### src/rtl/ray_reciprocal_pkg.sv
// Shared raycaster definitions for the reciprocal stage.
//   state_e          : control states of the ray_reciprocal sequencer
//   Q_W              : width of a signed Q4.32 reciprocal
//   DIV_W            : width of a signed direction component / divisor
//   NUM_COMP         : components per direction vector (x, y, z)
//   LAST_IDX         : index of the final component (z)
//   SAT_VAL_DEFAULT  : substitute result for zero or abandoned components
package ray_reciprocal_pkg;

  typedef enum logic [1:0] {
    ST_IDLE  = 2'd0,
    ST_ISSUE = 2'd1,
    ST_WAIT  = 2'd2,
    ST_DONE  = 2'd3
  } state_e;

  localparam int Q_W      = 36;
  localparam int DIV_W    = 32;
  localparam int NUM_COMP = 3;

  localparam logic [1:0]     LAST_IDX        = 2'd2;
  localparam logic [Q_W-1:0] SAT_VAL_DEFAULT = 36'h7_FFFF_FFFF;

endpackage

### src/rtl/ray_reciprocal.sv
// Reciprocal stage for ray directions. Takes one direction vector, sends
// DIVIDEND/d for x, y, z one at a time through the external divider core
// (nd/rfd/rdy handshake) and presents the three Q4.32 reciprocals together.
// Zero components never reach the divider; a divider that stays silent for
// TIMEOUT cycles is abandoned for that component.
//
// Handshakes:
//   in_valid/in_ready   : a vector is taken on a rising edge where both are 1;
//                         in_ready is 1 only while idle.
//   out_valid/out_ready : the result is consumed on a rising edge where both
//                         are 1; out_valid then drops and in_ready rises.
//   div_nd/div_rfd      : div_nd is only ever high in a cycle where div_rfd=1,
//                         and for one cycle per issued component.
//   div_rdy             : one-cycle result strobe, only honoured in WAIT.
//
// Ports:
//   clk, rst_n                 clock, async active-low reset
//   in_valid, in_ready         vector input handshake
//   dir_x, dir_y, dir_z        signed 32-bit direction components
//   out_valid, out_ready       result handshake
//   inv_x, inv_y, inv_z        signed Q4.32 reciprocals
//   zero_flags                 {z,y,x}: component was zero
//   timeout_flags              {z,y,x}: divider never answered
//   div_nd, div_rfd, div_rdy   divider handshake
//   div_dividend, div_divisor  divider operands
//   div_quotient, div_fractional  divider result (integer, fraction)
module ray_reciprocal
  import ray_reciprocal_pkg::*;
#(
  parameter logic [3:0]     DIVIDEND = 4'd1,
  parameter int             TIMEOUT  = 64,
  parameter logic [Q_W-1:0] SAT_VAL  = SAT_VAL_DEFAULT
) (
  input  logic             clk,
  input  logic             rst_n,
  input  logic             in_valid,
  output logic             in_ready,
  input  logic [DIV_W-1:0] dir_x,
  input  logic [DIV_W-1:0] dir_y,
  input  logic [DIV_W-1:0] dir_z,
  output logic             out_valid,
  input  logic             out_ready,
  output logic [Q_W-1:0]   inv_x,
  output logic [Q_W-1:0]   inv_y,
  output logic [Q_W-1:0]   inv_z,
  output logic [2:0]       zero_flags,
  output logic [2:0]       timeout_flags,
  output logic             div_nd,
  input  logic             div_rfd,
  input  logic             div_rdy,
  output logic [3:0]       div_dividend,
  output logic [DIV_W-1:0] div_divisor,
  input  logic [3:0]       div_quotient,
  input  logic [31:0]      div_fractional
);

  localparam int CNT_W = $clog2(TIMEOUT + 1);
  localparam logic [CNT_W-1:0] CNT_LAST = CNT_W'(TIMEOUT - 1);

  state_e                           state_q, state_d;
  logic [NUM_COMP-1:0][DIV_W-1:0]   dir_q, dir_d;
  logic [NUM_COMP-1:0][Q_W-1:0]     inv_q, inv_d;
  logic [1:0]                       idx_q, idx_d;
  logic [CNT_W-1:0]                 cnt_q, cnt_d;
  logic [2:0]                       zero_flags_q, zero_flags_d;
  logic [2:0]                       timeout_flags_q, timeout_flags_d;
  logic [DIV_W-1:0]                 div_divisor_q, div_divisor_d;
  logic                             in_ready_q, in_ready_d;
  logic                             out_valid_q, out_valid_d;
  logic                             advance;
  logic                             comp_nz;

  // div_divisor_q is loaded with the selected component whenever ISSUE is
  // entered, so in ISSUE it doubles as "the current component".
  assign comp_nz = (div_divisor_q != '0);

  // The strobe is qualified by div_rfd in the same cycle so that it can
  // never land in a cycle where the divider is not ready; the state moves
  // to WAIT on that same edge, which bounds it to one cycle.
  assign div_nd = (state_q == ST_ISSUE) && comp_nz && div_rfd;

  assign div_dividend  = DIVIDEND;
  assign div_divisor   = div_divisor_q;
  assign in_ready      = in_ready_q;
  assign out_valid     = out_valid_q;
  assign inv_x         = inv_q[0];
  assign inv_y         = inv_q[1];
  assign inv_z         = inv_q[2];
  assign zero_flags    = zero_flags_q;
  assign timeout_flags = timeout_flags_q;

  always_comb begin
    state_d         = state_q;
    dir_d           = dir_q;
    inv_d           = inv_q;
    idx_d           = idx_q;
    cnt_d           = cnt_q;
    zero_flags_d    = zero_flags_q;
    timeout_flags_d = timeout_flags_q;
    div_divisor_d   = div_divisor_q;
    in_ready_d      = in_ready_q;
    out_valid_d     = out_valid_q;
    advance         = 1'b0;

    case (state_q)
      ST_IDLE: begin
        if (in_valid) begin
          dir_d           = {dir_z, dir_y, dir_x};
          zero_flags_d    = '0;
          timeout_flags_d = '0;
          idx_d           = '0;
          div_divisor_d   = dir_x;
          in_ready_d      = 1'b0;
          state_d         = ST_ISSUE;
        end
      end

      ST_ISSUE: begin
        if (!comp_nz) begin
          // Zero component: answered locally, divider untouched.
          inv_d[idx_q]        = SAT_VAL;
          zero_flags_d[idx_q] = 1'b1;
          advance             = 1'b1;
        end else if (div_rfd) begin
          cnt_d   = '0;
          state_d = ST_WAIT;
        end
      end

      ST_WAIT: begin
        if (div_rdy) begin
          // Divider already returns a signed truncated quotient.
          inv_d[idx_q] = {div_quotient, div_fractional};
          advance      = 1'b1;
        end else if (cnt_q == CNT_LAST) begin
          inv_d[idx_q]           = SAT_VAL;
          timeout_flags_d[idx_q] = 1'b1;
          advance                = 1'b1;
        end else begin
          cnt_d = cnt_q + 1'b1;
        end
      end

      ST_DONE: begin
        if (out_ready) begin
          out_valid_d = 1'b0;
          in_ready_d  = 1'b1;
          state_d     = ST_IDLE;
        end
      end

      default: begin
        state_d = ST_IDLE;
      end
    endcase

    if (advance) begin
      if (idx_q == LAST_IDX) begin
        out_valid_d = 1'b1;
        state_d     = ST_DONE;
      end else begin
        idx_d         = idx_q + 2'd1;
        div_divisor_d = dir_q[idx_q + 2'd1];
        state_d       = ST_ISSUE;
      end
    end
  end

  always_ff @(posedge clk or negedge rst_n) begin
    if (!rst_n) begin
      state_q         <= ST_IDLE;
      dir_q           <= '0;
      inv_q           <= '0;
      idx_q           <= '0;
      cnt_q           <= '0;
      zero_flags_q    <= '0;
      timeout_flags_q <= '0;
      div_divisor_q   <= '0;
      in_ready_q      <= 1'b1;
      out_valid_q     <= 1'b0;
    end else begin
      state_q         <= state_d;
      dir_q           <= dir_d;
      inv_q           <= inv_d;
      idx_q           <= idx_d;
      cnt_q           <= cnt_d;
      zero_flags_q    <= zero_flags_d;
      timeout_flags_q <= timeout_flags_d;
      div_divisor_q   <= div_divisor_d;
      in_ready_q      <= in_ready_d;
      out_valid_q     <= out_valid_d;
    end
  end

endmodule
### config.mk
export PLATFORM = ihp-sg13g2
export DESIGN_NAME = ray_reciprocal
export DESIGN_NICKNAME = d
export VERILOG_FILES = /design/src/rtl/ray_reciprocal_pkg.sv /design/src/rtl/ray_reciprocal.sv
export SDC_FILE = /design/constraint.sdc
export NUM_CORES = 1
export LEC_CHECK = 0
export BUFFER_PORTS_ARGS = -buffer_cell sg13g2_buf_2
export CAP_MARGIN = 10
export CORE_MARGIN = 22
export CORE_UTILIZATION = 30
export CTS_CLUSTER_SIZE = 6
export DETAILED_ROUTE_END_ITERATION = 8
export PLACE_DENSITY = 0.64
export REMOVE_ABC_BUFFERS = 1
export SYNTH_ARGS = -nofsm -noshare
export SYNTH_HDL_FRONTEND = slang
export SYNTH_SLANG_ARGS = --single-unit
export TNS_END_PERCENT = 30
### constraint.sdc
create_clock -name clk -period 1.4 [get_ports clk]
set_input_delay 0.14 -clock clk [delete_from_list [all_inputs] [get_ports clk]]
set_output_delay 0.14 -clock clk [all_outputs]
set_load 0.01 [all_outputs]
### ihp-sg13g2_excerpts/config.mk
# Some lines of ihp-sg13g2/config.mk
# A value set with ?= is a default, which the design's own settings replace.
export DONT_USE_CELLS += \
sg13g2_lgcp_1 \
sg13g2_sighold \
sg13g2_slgcp_1 \
sg13g2_dfrbp_2
export IO_PLACER_V ?= Metal2
export IO_PLACER_H ?= Metal3
export CORE_MARGIN ?= 17.5
export PLACE_DENSITY ?= 0.65
export MIN_ROUTING_LAYER    ?= Metal2
export MAX_ROUTING_LAYER    ?= Metal5
### ihp-sg13g2_excerpts/tech.lef
# Some lines of ihp-sg13g2/lef/sg13g2_tech.lef
LAYER Metal1
  TYPE ROUTING ;
  DIRECTION HORIZONTAL ;
  PITCH 0.42 ;
  WIDTH 0.16 ;
END Metal1
LAYER Metal2
  TYPE ROUTING ;
  DIRECTION VERTICAL ;
  PITCH 0.48 ;
  WIDTH 0.20 ;
END Metal2
LAYER Metal3
  TYPE ROUTING ;
  DIRECTION HORIZONTAL ;
  PITCH 0.42 ;
  WIDTH 0.20 ;
END Metal3
LAYER Metal4
  TYPE ROUTING ;
  DIRECTION VERTICAL ;
  PITCH 0.48 ;
  WIDTH 0.20 ;
END Metal4
LAYER Metal5
  TYPE ROUTING ;
  DIRECTION HORIZONTAL ;
  PITCH 0.42 ;
  WIDTH 0.20 ;
END Metal5
# Some lines of ihp-sg13g2/lef/sg13g2_stdcell.lef
SITE CoreSite
  CLASS CORE ;
  SIZE 0.48 BY 3.78 ;
END CoreSite
### ihp-sg13g2_excerpts/setRC.tcl
# Some lines of ihp-sg13g2/setRC.tcl
# Resistance in kohm and capacitance in pF, per um of wire. Final timing uses extracted values instead.
set_layer_rc -layer Metal2 -resistance 2.53519E-03 -capacitance 1.69121E-04
set_layer_rc -layer Metal3 -resistance 1.54329E-03 -capacitance 1.82832E-04
set_layer_rc -layer Metal4 -resistance 6.31424E-04 -capacitance 1.66454E-04
set_layer_rc -layer Metal5 -resistance 6.84051E-04 -capacitance 8.57431E-05
set_wire_rc -signal -resistance 2.07259E-03 -capacitance 1.73072E-04
set_wire_rc -clock -resistance 2.48603E-03 -capacitance 1.44812E-04
### ihp-sg13g2_excerpts/cells.lib
/* Excerpt of the cell library that the flow read, with its values unchanged. Cells: for some kinds
   of gate, the type with the most instances after synthesis of the first run. It also covers part
   of the worst setup path after layout of the first run. Some of that path's arcs have their delay
   table, in full. Other cells, attributes and tables are omitted. */
/* ihp-sg13g2/lib/sg13g2_stdcell_typ_1p20V_25C.lib */
library (sg13g2_stdcell_typ_1p20V_25C) {
  delay_model : table_lookup;
  capacitive_load_unit (1,pf);
  leakage_power_unit : "1pW";
  time_unit : "1ns";
  voltage_unit : "1V";
  nom_temperature : 25;
  nom_voltage : 1.2;
  operating_conditions (sg13g2_stdcell_typ_1p20V_25C) {
    process : 1;
    temperature : 25;
    voltage : 1.2;
  }
  lu_table_template (TIMING_DELAY_7x7ds1) {
    variable_1 : input_net_transition;
    variable_2 : total_output_net_capacitance;
  }
  cell (sg13g2_and2_1) {
    area : 9.072;
    cell_leakage_power : 137.61;
    pin (X) {
      direction : "output";
      function : "(A*B)";
    }
    pin (A) {
      direction : "input";
      capacitance : 0.00254256;
    }
    pin (B) {
      direction : "input";
      capacitance : 0.00253612;
    }
  }
  cell (sg13g2_buf_4) {
    area : 14.5152;
    pin (X) {
      direction : "output";
      function : "A";
      timing () {
        related_pin : "A";
        timing_sense : positive_unate;
        timing_type : combinational;
        cell_fall (TIMING_DELAY_7x7ds1) {
          index_1 ("0.0186, 0.0966, 0.174, 0.3294, 0.6408, 1.263, 2.5074");
          index_2 ("0.001, 0.0936, 0.156, 0.2592, 0.432, 0.72, 1.2");
          values ( \
            "0.0624446, 0.126646, 0.162059, 0.219971, 0.3164, 0.47678, 0.744084", \
            "0.0998451, 0.165055, 0.200625, 0.258456, 0.354944, 0.515315, 0.782426", \
            "0.124525, 0.191821, 0.227359, 0.285247, 0.381483, 0.541902, 0.809068", \
            "0.159644, 0.231784, 0.267445, 0.325087, 0.421314, 0.581694, 0.848629", \
            "0.206049, 0.287523, 0.324136, 0.381138, 0.476863, 0.636349, 0.903047", \
            "0.260422, 0.356317, 0.393672, 0.451581, 0.546171, 0.704788, 0.970741", \
            "0.316414, 0.433542, 0.476436, 0.536923, 0.632485, 0.792146, 1.05667" \
          );
        }
      }
    }
    pin (A) {
      direction : "input";
      capacitance : 0.00370215;
    }
  }
  cell (sg13g2_dfrbpq_1) {
    area : 48.9888;
    cell_leakage_power : 510.516;
    pin (Q) {
      direction : "output";
      function : "IQ";
    }
    pin (CLK) {
      direction : "input";
      capacitance : 0.00276968;
    }
    pin (D) {
      direction : "input";
      capacitance : 0.00141962;
    }
    pin (RESET_B) {
      direction : "input";
      capacitance : 0.00508666;
    }
    ff (IQ,IQN) {
      clear : "RESET_B'";
      clocked_on : "CLK";
      next_state : "D";
    }
  }
  cell (sg13g2_mux2_1) {
    area : 18.144;
    cell_leakage_power : 246.339;
    pin (X) {
      direction : "output";
      function : "(!S*A0)+(S*A1)";
    }
    pin (A0) {
      direction : "input";
      capacitance : 0.00278055;
    }
    pin (A1) {
      direction : "input";
      capacitance : 0.00288461;
    }
    pin (S) {
      direction : "input";
      capacitance : 0.00505031;
    }
  }
  cell (sg13g2_nor3_2) {
    area : 16.3296;
    pin (Y) {
      direction : "output";
      function : "!(A+B+C)";
      timing () {
        related_pin : "A";
        timing_sense : negative_unate;
        timing_type : combinational;
        cell_rise (TIMING_DELAY_7x7ds1) {
          index_1 ("0.0186, 0.0966, 0.174, 0.3294, 0.6408, 1.263, 2.5074");
          index_2 ("0.001, 0.0468, 0.078, 0.1296, 0.216, 0.36, 0.6");
          values ( \
            "0.0698204, 0.274513, 0.411829, 0.638429, 1.01783, 1.65016, 2.70379", \
            "0.0948904, 0.301871, 0.439684, 0.66699, 1.04692, 1.67923, 2.73304", \
            "0.109775, 0.323608, 0.461461, 0.688967, 1.06903, 1.70201, 2.75691", \
            "0.128533, 0.362803, 0.502901, 0.731004, 1.11134, 1.74478, 2.79978", \
            "0.149125, 0.428172, 0.57874, 0.814054, 1.19694, 1.83053, 2.88534", \
            "0.168562, 0.527175, 0.698296, 0.957682, 1.35908, 2.00138, 3.05584", \
            "0.199321, 0.666973, 0.881741, 1.18385, 1.63132, 2.31513, 3.39595" \
          );
        }
      }
    }
    pin (A) {
      direction : "input";
      capacitance : 0.00575969;
    }
    pin (B) {
      direction : "input";
      capacitance : 0.0057518;
    }
    pin (C) {
      direction : "input";
      capacitance : 0.00557185;
    }
  }
  cell (sg13g2_o21ai_1) {
    area : 9.072;
    cell_leakage_power : 126.64;
    pin (Y) {
      direction : "output";
      function : "!((A1+A2)*B1)";
      timing () {
        related_pin : "A2";
        timing_sense : negative_unate;
        timing_type : combinational;
        cell_fall (TIMING_DELAY_7x7ds1) {
          index_1 ("0.0186, 0.0966, 0.174, 0.3294, 0.6408, 1.263, 2.5074");
          index_2 ("0.001, 0.0234, 0.039, 0.0648, 0.108, 0.18, 0.3");
          values ( \
            "0.0393224, 0.133673, 0.19786, 0.304057, 0.481726, 0.777599, 1.27088", \
            "0.0625656, 0.168741, 0.233757, 0.340186, 0.518086, 0.81456, 1.30742", \
            "0.0752713, 0.197652, 0.26575, 0.373535, 0.551716, 0.848064, 1.34173", \
            "0.0903018, 0.244209, 0.320506, 0.435625, 0.617644, 0.914489, 1.40805", \
            "0.105905, 0.314431, 0.408094, 0.540585, 0.739224, 1.04678, 1.54334", \
            "0.119384, 0.412472, 0.536391, 0.703169, 0.938571, 1.28172, 1.80436", \
            "0.127418, 0.532428, 0.707497, 0.935265, 1.23622, 1.65535, 2.25106" \
          );
        }
      }
    }
    pin (A1) {
      direction : "input";
      capacitance : 0.00337155;
    }
    pin (A2) {
      direction : "input";
      capacitance : 0.0033406;
    }
    pin (B1) {
      direction : "input";
      capacitance : 0.00320963;
    }
  }
}
### Word-level counts from Yosys, hierarchy flattened

Index checks and enable logic that the tools add are counted.

* word-level logic and storage cells: 107
* bits in registers: 255

* $add $sub $neg: 2
* multiplexer cells: 48
* bitwise operators: 5
* reduce and logical (&&, ||, !) cells: 17
* equality and inequality tests: 18
* magnitude comparators: 3

Operators by type and width (count)
* 108-bit 2-to-1 mux: 3
* 108-bit one-hot mux with 2 select lines: 1
* 32-bit 2-to-1 mux: 5
* 108-bit bitwise mux: 1
* 105-bit OR: 1
* 36-bit demux with 2-bit select: 1
* 32-bit binary-select mux with 2-bit select: 1
* 36-bit 2-to-1 mux: 1
* 32-bit nonzero test: 1
* 7-bit 2-to-1 mux: 4
* 2-bit 2-to-1 mux: 10
* 2-bit inequality test, second input constant: 8
* 3-bit inequality test, second input constant: 5
* 7-bit one-hot mux with 2 select lines: 1
* 3-bit 2-to-1 mux: 4
* 3-bit one-hot mux with 2 select lines: 2
* 1-bit 2-to-1 mux: 10
* 5-bit AND reduction: 2
* 3-bit AND reduction: 3
* 2-bit nonzero test: 4
* 7-bit by 1-bit adder with 7-bit output, second input constant: 1
* 7-bit by 6-bit == test with 1-bit output, second input constant: 1
* 2-bit == test, second input constant: 3
* 2-bit by 3-bit < comparator with 1-bit output, second input constant: 2
* other kinds (14): 18

### Logic depth before layout (Yosys ltp)

Gate-level depths: netlist of the first run.

* depth in word-level cells: 9
* gate-level depth with buffers: 11

### Worst setup path after synthesis of the first run

No wires, ideal clock.

* path kind: register to register
* start point: reg div_divisor_q[23], in the netlist div_divisor[23]
* end point: reg inv_q, in the netlist inv_y[10]
* path slack: 0.001 ns
* setup time: 0.122 ns
* stages on the path, launching flop included: 9
* period minus slack after synthesis: 1.399 ns
* arrival: 1.277 ns
* cell sequence: dfrbpq_1 > nor4_2 > nand4_1 > nor4_1 > buf_2 > or2_1 > buf_8 > buf_8 > mux2_1

* longest elaborated chain between the ends: 3

Ends and longest elaborated chain
* start, declared: RTL line ray_reciprocal.sv:67 `logic [DIV_W-1:0] div_divisor_q, div_divisor_d;`
* start signal, assigned: RTL line ray_reciprocal.sv:189 `div_divisor_q <= div_divisor_d;`
* 32-bit nonzero test: RTL line ray_reciprocal.sv:75 `assign comp_nz = (div_divisor_q != '0);`
* 2-bit inequality test (no line)
* 3-bit AND reduction (no line)
* end signal, assigned: RTL line ray_reciprocal.sv:184 `inv_q <= inv_d;`
* end, declared: RTL line ray_reciprocal.sv:62 `logic [NUM_COMP-1:0][Q_W-1:0] inv_q, inv_d;`

Every way passes these cells.
A chain may end at the register's enable or synchronous reset.

### Worst setup path in the final report of the first run

* start point: reg div_divisor_q[25], in the netlist div_divisor[25]
* end point: reg inv_q, in the netlist inv_x[24]

The elaborated chain is that of the path after synthesis.

### Use of the excerpt's cells after synthesis of the first run

Instances and area
* dfrbpq_1: count 255, area of all instances 12492.1 um^2
* mux2_1: count 172, area of all instances 3120.8 um^2
* o21ai_1: count 82, area of all instances 743.9 um^2
* and2_1: count 68, area of all instances 616.9 um^2
* buf_4: count 2, area of all instances 29.0 um^2
* nor3_2: count 1, area of all instances 16.3 um^2
* types not in the excerpt (25): count 367, area of all instances 3929.9 um^2
* total: count 947, area of all instances 20948.9 um^2

### Slew, load and delay along the final worst setup path of the first run

Extracted parasitics: loads include the wires, and delays are computed at the effective capacitance, not at the whole load.

* path kind: register to register
* clock arrival at the launching flip-flop: 0.3224 ns

Arc by arc
* dfrbpq_2: timing arc CLK to Q, transitions rise to fall, input wire delay 0.0000 ns, input slew 0.0241 ns, fanout 2, load 0.0096 pF, arc delay 0.1812 ns, output arrival 0.5036 ns
* nor4_2: timing arc A to Y, transitions fall to rise, input wire delay 0.0001 ns, input slew 0.0286 ns, fanout 1, load 0.0114 pF, arc delay 0.1770 ns, output arrival 0.6807 ns
* nand4_1: timing arc C to Y, transitions rise to fall, input wire delay 0.0003 ns, input slew 0.1530 ns, fanout 1, load 0.0070 pF, arc delay 0.1684 ns, output arrival 0.8493 ns
* buf_4: timing arc A to X, transitions fall to fall, input wire delay 0.0001 ns, input slew 0.1299 ns, fanout 4, load 0.0265 pF, arc delay 0.1285 ns, output arrival 0.9779 ns
* nor3_2: timing arc A to Y, transitions fall to rise, input wire delay 0.0003 ns, input slew 0.0373 ns, fanout 3, load 0.0165 pF, arc delay 0.1452 ns, output arrival 1.1234 ns
* o21ai_1: timing arc A2 to Y, transitions rise to fall, input wire delay 0.0003 ns, input slew 0.1565 ns, fanout 2, load 0.0222 pF, arc delay 0.1843 ns, output arrival 1.3081 ns
* buf_8: timing arc A to X, transitions fall to fall, input wire delay 0.0005 ns, input slew 0.1703 ns, fanout 7, load 0.0971 pF, arc delay 0.1572 ns, output arrival 1.4658 ns
* buf_16: timing arc A to X, transitions fall to fall, input wire delay 0.0044 ns, input slew 0.0563 ns, fanout 8, load 0.0657 pF, arc delay 0.0921 ns, output arrival 1.5622 ns
* mux2_1: timing arc S to X, transitions fall to rise, input wire delay 0.0017 ns, input slew 0.0286 ns, fanout 1, load 0.0071 pF, arc delay 0.1386 ns, output arrival 1.7025 ns

* arrival: 1.7026 ns
* data required time: 1.5915 ns
* path slack: -0.1110 ns

==> reports/metrics.cfg, run 1 <==
[timing]
rsz0062_at_grt=yes
min_period_ps=1510
fmax_mhz=662
setup_viol=142
finalCritPeriodShare=1.08
hold_viol_final=0
relSlewSlack=0.900
tns_ps=-11630
maxSlewViolCount=0
fin_ws_ps=-111
holdWs_ps=36.0
drv_fanout=0
tightest_slew_ps=251
finalClockSkew_ps=12.8

[power]
total_power_w=0.0313
switching_share=0.233
seqPwrFrac=0.501
combPwrFrac=0.245
clkPwrFrac=0.254
peakVddDrop_uv=42000
power_switching_w=0.00730
intPower_w=0.0240
p_leak_nw=2750
power.density_nw_per_um2=1080

[synth]
synth_compound_area_frac=0.106
yosysSeqAreaShare=0.596
synth-simple-area-share=0.0900
avgSynthCellArea_um2=22.1
synth-xor-area-share=0
yosysMostFrequentCell=dfrbpq_1
synth_top_area_share=0.596
yosys-mux-area-fraction=0.149
synth_comb_area_leader=multiplexers
synth_seq_cells=255
postSynthCellCount=947
synth_ff_type=dfrbpq_1
synthTopCellsByCount=255 x dfrbpq_1, 172 x mux2_1, 82 x o21ai_1, 68 x and2_1, 64 x a221oi_1
synth_top_area_cell=dfrbpq_1
yosysWarnings=1
ys_types=31
synth_area_leaders=dfrbpq_1 60%, mux2_1 15%, a221oi_1 4.4%
syn-cell-area_um2=20900

[critical_path]
critPathMaxFanout=8
r2r_end=inv_x[24]
critPathCapture=inv_x[24]
timing.rr.start=div_divisor[25]
critPathKind=reg -> reg
cp.depth=8
path_cells=nor4_2, nand4_1, buf_4, nor3_2, o21ai_1, buf_8, buf_16, mux2_1
arrival_ps=1700
ff2ff_path_depth=8
slowest_stage=dfrbpq_2
critPathLaunch=div_divisor[25]
required_ps=1590
worst_path_largest_cell_delay_ps=180
cp-start-kind=flop
cp-end-kind=flop
timing.critical_path.max_delay_family=simple AND/OR/NAND/NOR gates
rrSetupSlack_ps=-110
path_buf_inv=3

[placement]
io_buffers=286
dpl.hpwl_mm=43.0
place_congestion=0.589
dpl_cell_area_um2=25000
place_ws_ps=-184

[floorplan]
die_area_um2=95000
die_w_um=308
rows=69
nWellTaps=0
start_util=0.304
ios=291
core_area_um2=68900
die_height_um=308

[final_layout]
drive_above_1_share=0.299
finalInstanceArea_um2=29000
layout.nets=1648
fillCellCount=4012
syn_to_final_growth_pct=38.5
antennaDiodeCount=0

[grt]
grt_max_degree=9
grt-ovfl-total=0
grt_pass1_wl_mm=77.7
track_usage=0.0724
antenna_found_initial=0
first_global_vias=10000

[clocking]
cts_buffer_depth=3
clkSinkCount=255
clock_latency_ps=320
cts_tree=built
h-tree-depth=3
clk_pin_slew_ps=20
cts_root_buf=buf_8
numCtsBuffers=52

[job]
cap_violations=0

[min_path]
hold_path.class=in -> reg

[detailed_routing]
firstDrtPassIters=4
vias=9101
wirelength_mm=53.8
drt-initial-drc-count=444
drc=0
detail_route.wl_per_cell_um=35.6
viasPerCell=6.01
ant_nets=0

[run_status]
violations=setup timing
status=complete, but fails checks

==> kinds of logic (layout without fill, tap and decap cells) <==
family                 count (synthesis)  in the layout
other                                  2              4
buffers and inverters                129            694
AO/OA/AOI/OAI                        193            193
AND/OR/NAND/NOR                      196            196
multiplexers                         172            172
flip-flops                           255            255
==> routing by layer <==
| layer | routed length (um) | vias up | GRT usage |
|---|---|---|---|
| Metal4 | 718 | 4 | 0.000955 |
| Metal5 | 11 | - | 0 |
| Metal1 | - | 4715 | - |
| Metal2 | 26200 | 4250 | 0.162 |
| Metal3 | 26900 | 132 | 0.130 |
==> worst register-to-register path, stage by stage (launching register included) <==
cell and delay [ps]:
dfrbpq_2 180, nor4_2 180, nand4_1 170, buf_4 130, nor3_2 150, o21ai_1 180, buf_8 160, buf_16 100
mux2_1 140
==> worst min path at each step <==
stage | depth (start not counted) | slack [ps] | from | end
2_1_floorplan | 0 | 240 | rst_n | cnt_q[0]
3_3_place_gp | 2 | 260 | cnt_q[6] | cnt_q[6]
3_5_place_dp | 2 | 270 | cnt_q[6] | cnt_q[6]
4_1_cts | 2 | 0.03 | dir_z[0] | dir_q[64]
5_1_grt | 2 | 3 | dir_y[31] | dir_q[63]
6_report | 2 | 40 | dir_y[31] | dir_q[63]
==> per-stage QoR <==
| step | utilization | instances |
|---|---|---|
| 2_1_floorplan | - | 863 |
| 3_3_place_gp | 0.362 | 1378 |
| 3_5_place_dp | 0.363 | 1382 |
| 4_1_cts | 0.417 | 1509 |
| 5_1_grt | 0.421 | 1514 |
| 6_report | 0.421 | 1514 |
==> final cells by class <==
type                    instances  area, um2  area share
tie cells                       4       29.0     0.00100
clock buffers                  58       2410      0.0832
multi-input cells             561       7250       0.250
flip-flops and latches        255      12500       0.431
repair buffers                593       6590       0.227
inverters                      43        234     0.00807
==> power groups by stage <==
stage	Combinational, W	Sequential (W)	Clock [W]
6_report	0.00767	0.0157	0.00793
5_1_grt	0.00833	0.0159	0.00828
4_1_cts	0.00767	0.0157	0.00798
3_5_place_dp	0.00743	0.0157	0
3_3_place_gp	0.00733	0.0157	0
2_1_floorplan	0.00362	0.0157	0
==> state kept, by name, summed over array words and instances (netlist names) <==
name	count
timeout_flags	3
state_q	2
zero_flags	3
out_valid	1
cnt_q	7
div_divisor	32
in_ready	1
inv_z	36
inv_y	36
dir_q	96
inv_x	36
idx_q	2
==> timing repair <==
item                                    in CTS  in global routing
resized for setup                           30                 23
endpoints found under the setup margin     141                156
setup buffers                               15                  1
pin swaps                                   15                 12
hold endpoints to repair                    54                  4
hold buffers                                54                  4
==> cells in the final DEF (no fill, tap or decap) <==
cell type      synthesis  routed
buf_2                 14     318
dfrbpq_1             255     252
mux2_1               172     172
buf_1                 59     155
o21ai_1               82      82
and2_1                68      68
a221oi_1              64      64
buf_16                 6      62
dlygate4sd3_1          0      58
inv_1                 43      43
buf_8                  5      43
or2_1                 39      39
a21o_1                34      34
nor3_1                33      33
nor2_1                17      16
buf_4                  2      15
a21oi_1               10      10
nor4_2                 8       9
nand2_1                9       9
nand3b_1               4       4
nand4_1                3       3
nor2b_1                3       3
a22oi_1                3       3
tielo                  1       3
dfrbpq_2               0       3
nand2b_1               2       2
or4_1                  2       2
and3_1                 2       2
nand3_1                2       2
nor3_2                 1       1
nor2_2                 0       1
nor4_1                 2       1
or3_1                  1       1
tiehi                  1       1
Note: power is estimated with default switching activity, not from simulation.
==> inputs of run 2 (changes only) <==
Settings changed: CORE_UTILIZATION 30 to 49, PLACE_DENSITY 0.64 to 0.9.
==> reports/metrics.cfg, run 2 (synthesis gave the netlist of run 1 again) <==
[floorplan]
ios=291
rows=54
start_util=0.497
die_w_um=251
core_area_um2=42100
die_height_um=251
nWellTaps=0
die_area_um2=62900

[clocking]
h-tree-depth=3
cts_root_buf=buf_8
cts_tree=built
cts_buffer_depth=3
clk_pin_slew_ps=20
clock_latency_ps=320
clkSinkCount=255
numCtsBuffers=52

[detailed_routing]
firstDrtPassIters=5
ant_nets=0
viasPerCell=6.63
metal3WireLength_mm=24.6
drt-initial-drc-count=764
drc=0
wl_metal2_mm=28.6
detail_route.wl_per_cell_um=37.6
wirelength_mm=56.7
wl_metal4_mm=3.35
vias=9998

[timing]
finalCritPeriodShare=1.21
rsz0062_at_grt=yes
tightest_slew_ps=263
fin_ws_ps=-300
min_period_ps=1700
fmax_mhz=588
maxSlewViolCount=0
drv_fanout=0
hold_viol_final=0
setup_viol=153
finalClockSkew_ps=11.2
relSlewSlack=0.895

[power]
switching_share=0.241
power_switching_w=0.00760
seqPwrFrac=0.500
combPwrFrac=0.248
peakVddDrop_uv=16100
clkPwrFrac=0.252
p_leak_nw=1150
intPower_w=0.0239
power.density_nw_per_um2=1100

[critical_path]
worst_path_largest_cell_delay_ps=250
path_cells=nor4_2, nand4_1, buf_2, nor4_1, buf_4, buf_16, buf_2, o21ai_1, o21ai_1
cp-start-kind=flop
cp-end-kind=flop
r2r_end=div_divisor[4]
arrival_ps=1880
slowest_stage=nor4_1
ff2ff_path_depth=9
critPathMaxFanout=8
timing.rr.start=div_divisor[22]
critPathKind=reg -> reg
rrSetupSlack_ps=-300
required_ps=1580

[grt]
grt_max_degree=9
grt_pass1_wl_mm=79.2
antenna_found_initial=0
grt-ovfl-total=0
first_global_vias=9927
track_usage=0.111

[placement]
io_buffers=286
dpl.hpwl_mm=40.9
place_inst=1395
place_congestion=0.597
dpl_cell_area_um2=25000

[run_status]
violations=setup timing
status=complete, but fails checks

[final_layout]
layout_commonest_cell=buf_2
antennaDiodeCount=0
fin_cells=1507
top_register=dir_q
largest_register_ffs=96
syn_to_final_growth_pct=36.2
drive_above_1_share=0.301
final_util=0.677
finalInstanceArea_um2=28500
layout.nets=1641
final_cell_mix=326 x buf_2, 253 x dfrbpq_1, 172 x mux2_1

[min_path]
whs_endpoint=dir_q[79]
min_path_cells=2
hp-start=dir_z[15]
hold_path.class=in -> reg

[job]
cap_violations=0

-- run 2: cell types whose count changed in the layout (fill, tap and decap cells not counted), moves of 3 or more --
| cell | delta |
|---|---|
| buf_4 | -5 |
| dlygate4sd3_1 | -21 |
| a21oi_2 | +3 |
| buf_16 | -7 |
| buf_8 | +3 |
| a21oi_1 | -3 |
| buf_2 | +8 |
| buf_1 | +15 |
-- run 2: how the worst max path moves through the flow --
stage / cells after the start / slack, ps / endpoint / startpoint
5_1_grt: 10 / -380 / div_divisor[22] / div_divisor[22]
4_1_cts: 8 / -210 / div_nd / div_divisor[27]
3_3_place_gp: 9 / -90 / inv_x[24] / div_divisor[26]
3_5_place_dp: 9 / -340 / div_divisor[4] / div_divisor[25]
6_report: 9 / -300 / div_divisor[4] / div_divisor[22]
2_1_floorplan: 3 / -2140 / dir_q[32] / state_q[1]
-- run 2: through the flow --
| stage | hold slack [ps] | power [W] | TNS, ps | setup WS (ps) |
|---|---|---|---|---|
| 2_1_floorplan | 237 | 0.0194 | -385960 | -2140 |
| 3_3_place_gp | 253 | 0.0227 | -8860 | -94.3 |
| 3_5_place_dp | 257 | 0.0230 | -15440 | -342 |
| 4_1_cts | 0.115 | 0.0312 | -16970 | -213 |
| 5_1_grt | -7.12 | 0.0325 | -43320 | -376 |
| 6_report | 16.3 | 0.0315 | -31470 | -300 |
-- run 2: repair_timing --
action | in CTS | in global routing
setup buffers | 13 | 4
hold buffers | 26 | 11
gates resized for setup | 24 | 19
gates cloned | 0 | 0
setup endpoints to repair | 141 | 163
pin swaps | 7 | 4
endpoints found under the hold margin | 26 | 11
-- run 2: power by group through the flow --
stage | Combinational (W) | Clock [W] | Sequential, W
2_1_floorplan | 0.00362 | 0 | 0.0157
3_3_place_gp | 0.00713 | 0 | 0.0156
3_5_place_dp | 0.00735 | 0 | 0.0157
4_1_cts | 0.00760 | 0.00793 | 0.0157
5_1_grt | 0.00833 | 0.00820 | 0.0159
6_report | 0.00782 | 0.00793 | 0.0158
-- run 2: critical path, delay by kind of cell (launching register included) --
kind	cells	cell delay [ps]
compound gates	2	170
buf+inv	4	530
flops	1	180
simple gates	3	660
-- run 2: area by class of cell --
cell class / instances / area [um2]
Inverter: 43 / 234
Tie cell: 4 / 29.0
Clock buffer: 58 / 2410
Timing Repair Buffer: 586 / 6110
Sequential cell: 255 / 12500
Fill cell: 1679 / 13600
Multi-Input combinational cell: 561 / 7260
-- run 2: routing by layer --
layer | part of all wire | track usage | vias up
Metal1 | - | - | 4717
Metal2 | 0.50 | 0.278 | 4744
Metal3 | 0.43 | 0.175 | 529
Metal4 | 0.059 | 0.00451 | 8
Metal5 | 0.0011 | 0 | -
==> inputs of run 3 (changes only) <==
Settings changed: CORE_UTILIZATION 49 to 58, PLACE_DENSITY 0.9 to 0.95.
Clock period 1.4 ns to 2.2 ns, I/O delays scaled along.
==> reports/metrics.cfg, run 3 (synthesis gave the netlist of run 1 again) <==
[power]
clkPwrFrac=0.258
switching_share=0.239
power.density_nw_per_um2=747
total_power_w=0.0195
p_leak_nw=860
intPower_w=0.0148
seqPwrFrac=0.517
combPwrFrac=0.225
power_switching_w=0.00466
peakVddDrop_uv=12800

[min_path]
hold_path.class=in -> reg
hp-start=dir_z[28]
min_path_cells=2

[critical_path]
path_buf_inv=3
critPathMaxFanout=8
cpMostUsedCell=buf_1
arrival_ps=2080
critPathKind=reg -> reg
critPathLaunch=div_divisor[11]
cp.depth=8
required_ps=2370
worst_path_largest_cell_delay_ps=320
path_cells=nor4_2, nand4_1, nor4_1, buf_1, buf_1, buf_1, o21ai_1, o21ai_1
timing.rr.start=div_divisor[11]
ff2ff_path_depth=8
slowest_stage=nand4_1
timing.critical_path.max_delay_family=simple AND/OR/NAND/NOR gates
cp-end-kind=flop
cp-start-kind=flop

[grt]
antenna_found_initial=0
grt_max_degree=9
grt-ovfl-total=0
track_usage=0.122
grtUsagemetal4=0.00594
grt_pass1_wl_mm=75.9
first_global_vias=9349
top_usage_layer=Metal2
grtUsagemetal2=0.300
grtUsagemetal3=0.195

[final_layout]
largest_register_ffs=96
antennaDiodeCount=0
syn_to_final_growth_pct=24.6
regArea_um2=12500
top_register=dir_q
layout_commonest_cell=buf_2
final_cell_mix=294 x buf_2, 255 x dfrbpq_1, 172 x mux2_1
fillCellCount=1333
drive_above_1_share=0.267
layout.nets=1491
multi_input_area_um2=7230

[timing]
finalCritPeriodShare=0.869
rsz0062_at_grt=no
finalClockSkew_ps=11.5
hold_viol_final=0
tns_ps=0
min_period_ps=1910
setup_viol=0
drv_fanout=0
fin_ws_ps=289
tightest_slew_ps=523
fmax_mhz=523
maxSlewViolCount=0
relSlewSlack=0.792

[floorplan]
die_area_um2=54800
die_height_um=234
ios=291
core_area_um2=35800
die_w_um=234
rows=50
start_util=0.585
nWellTaps=0

[clocking]
clkSinkCount=255
cts_setup_buffers=0
cts_root_buf=buf_8
cts_tree=built
cts.repair.resized=0
h-tree-depth=3
numCtsBuffers=52
clk_pin_slew_ps=20
clock_latency_ps=320
cts_buffer_depth=3
cts.hold.buffers_added=0

[detailed_routing]
viasPerCell=6.75
vias=9164
drt-initial-drc-count=595
firstDrtPassIters=5
ant_nets=0
wirelength_mm=52.3
detail_route.wl_per_cell_um=38.5
drc=0

[placement]
io_buffers=286
place_ws_ps=351
dpl.hpwl_mm=39.8
place_congestion=0.612

[job]
cap_violations=0

[run_status]
status=completed

## run 3: area by class of cell
| cell class | instances | area share |
|---|---|---|
| Sequential cell | 255 | 0.478 |
| Timing Repair Buffer | 436 | 0.142 |
| Multi-Input combinational cell | 561 | 0.277 |
| Tie cell | 4 | 0.00111 |
| Clock buffer | 58 | 0.0924 |
| Inverter | 43 | 0.00897 |
## run 3: worst reg2reg max path, stage delays in order (launching register included)
cell	delay [ps]
dfrbpq_1	210
nor4_2	210
nand4_1	320
nor4_1	240
buf_1	230
buf_1	180
buf_1	210
o21ai_1	110
o21ai_1	60
## run 3: worst paths after layout
| path | end | slack [ps] |
|---|---|---|
| max | div_divisor[18] | 290 |
| min | dir_q[92] | 100 |
| max reg2reg | div_divisor[18] | 290 |
| min reg2reg | cnt_q[6] | 260 |
| max in group asynchronous | inv_x[22] | 1220 |
| min in group asynchronous | dir_q[90] | 280 |
## run 3: power groups by stage
| stage | Combinational [W] | Sequential (W) | Clock [W] |
|---|---|---|---|
| finish | 0.00439 | 0.0101 | 0.00502 |
| global route | 0.00470 | 0.0102 | 0.00519 |
| CTS | 0.00437 | 0.0101 | 0.00502 |
| detailed placement | 0.00428 | 0.0101 | 0 |
| global placement | 0.00413 | 0.00997 | 0 |
| floorplan | 0.00230 | 0.0100 | 0 |
## run 3: layer usage
metal	share of wire	wire, um
Metal5	0	0
Metal2	0.49	25600
Metal4	0.047	2460
Metal3	0.46	24200
## run 3: through the flow
step / hold WS [ps] / std cells / area, um2 / util
floorplan: 243 / 863 / 20000 / -
global placement: 255 / 1299 / 23700 / 0.661
detailed placement: 257 / 1299 / 23700 / 0.661
global route: 64.1 / 1357 / 26100 / 0.729
finish: 95.4 / 1357 / 26100 / 0.729
CTS: 74.0 / 1357 / 26100 / 0.729
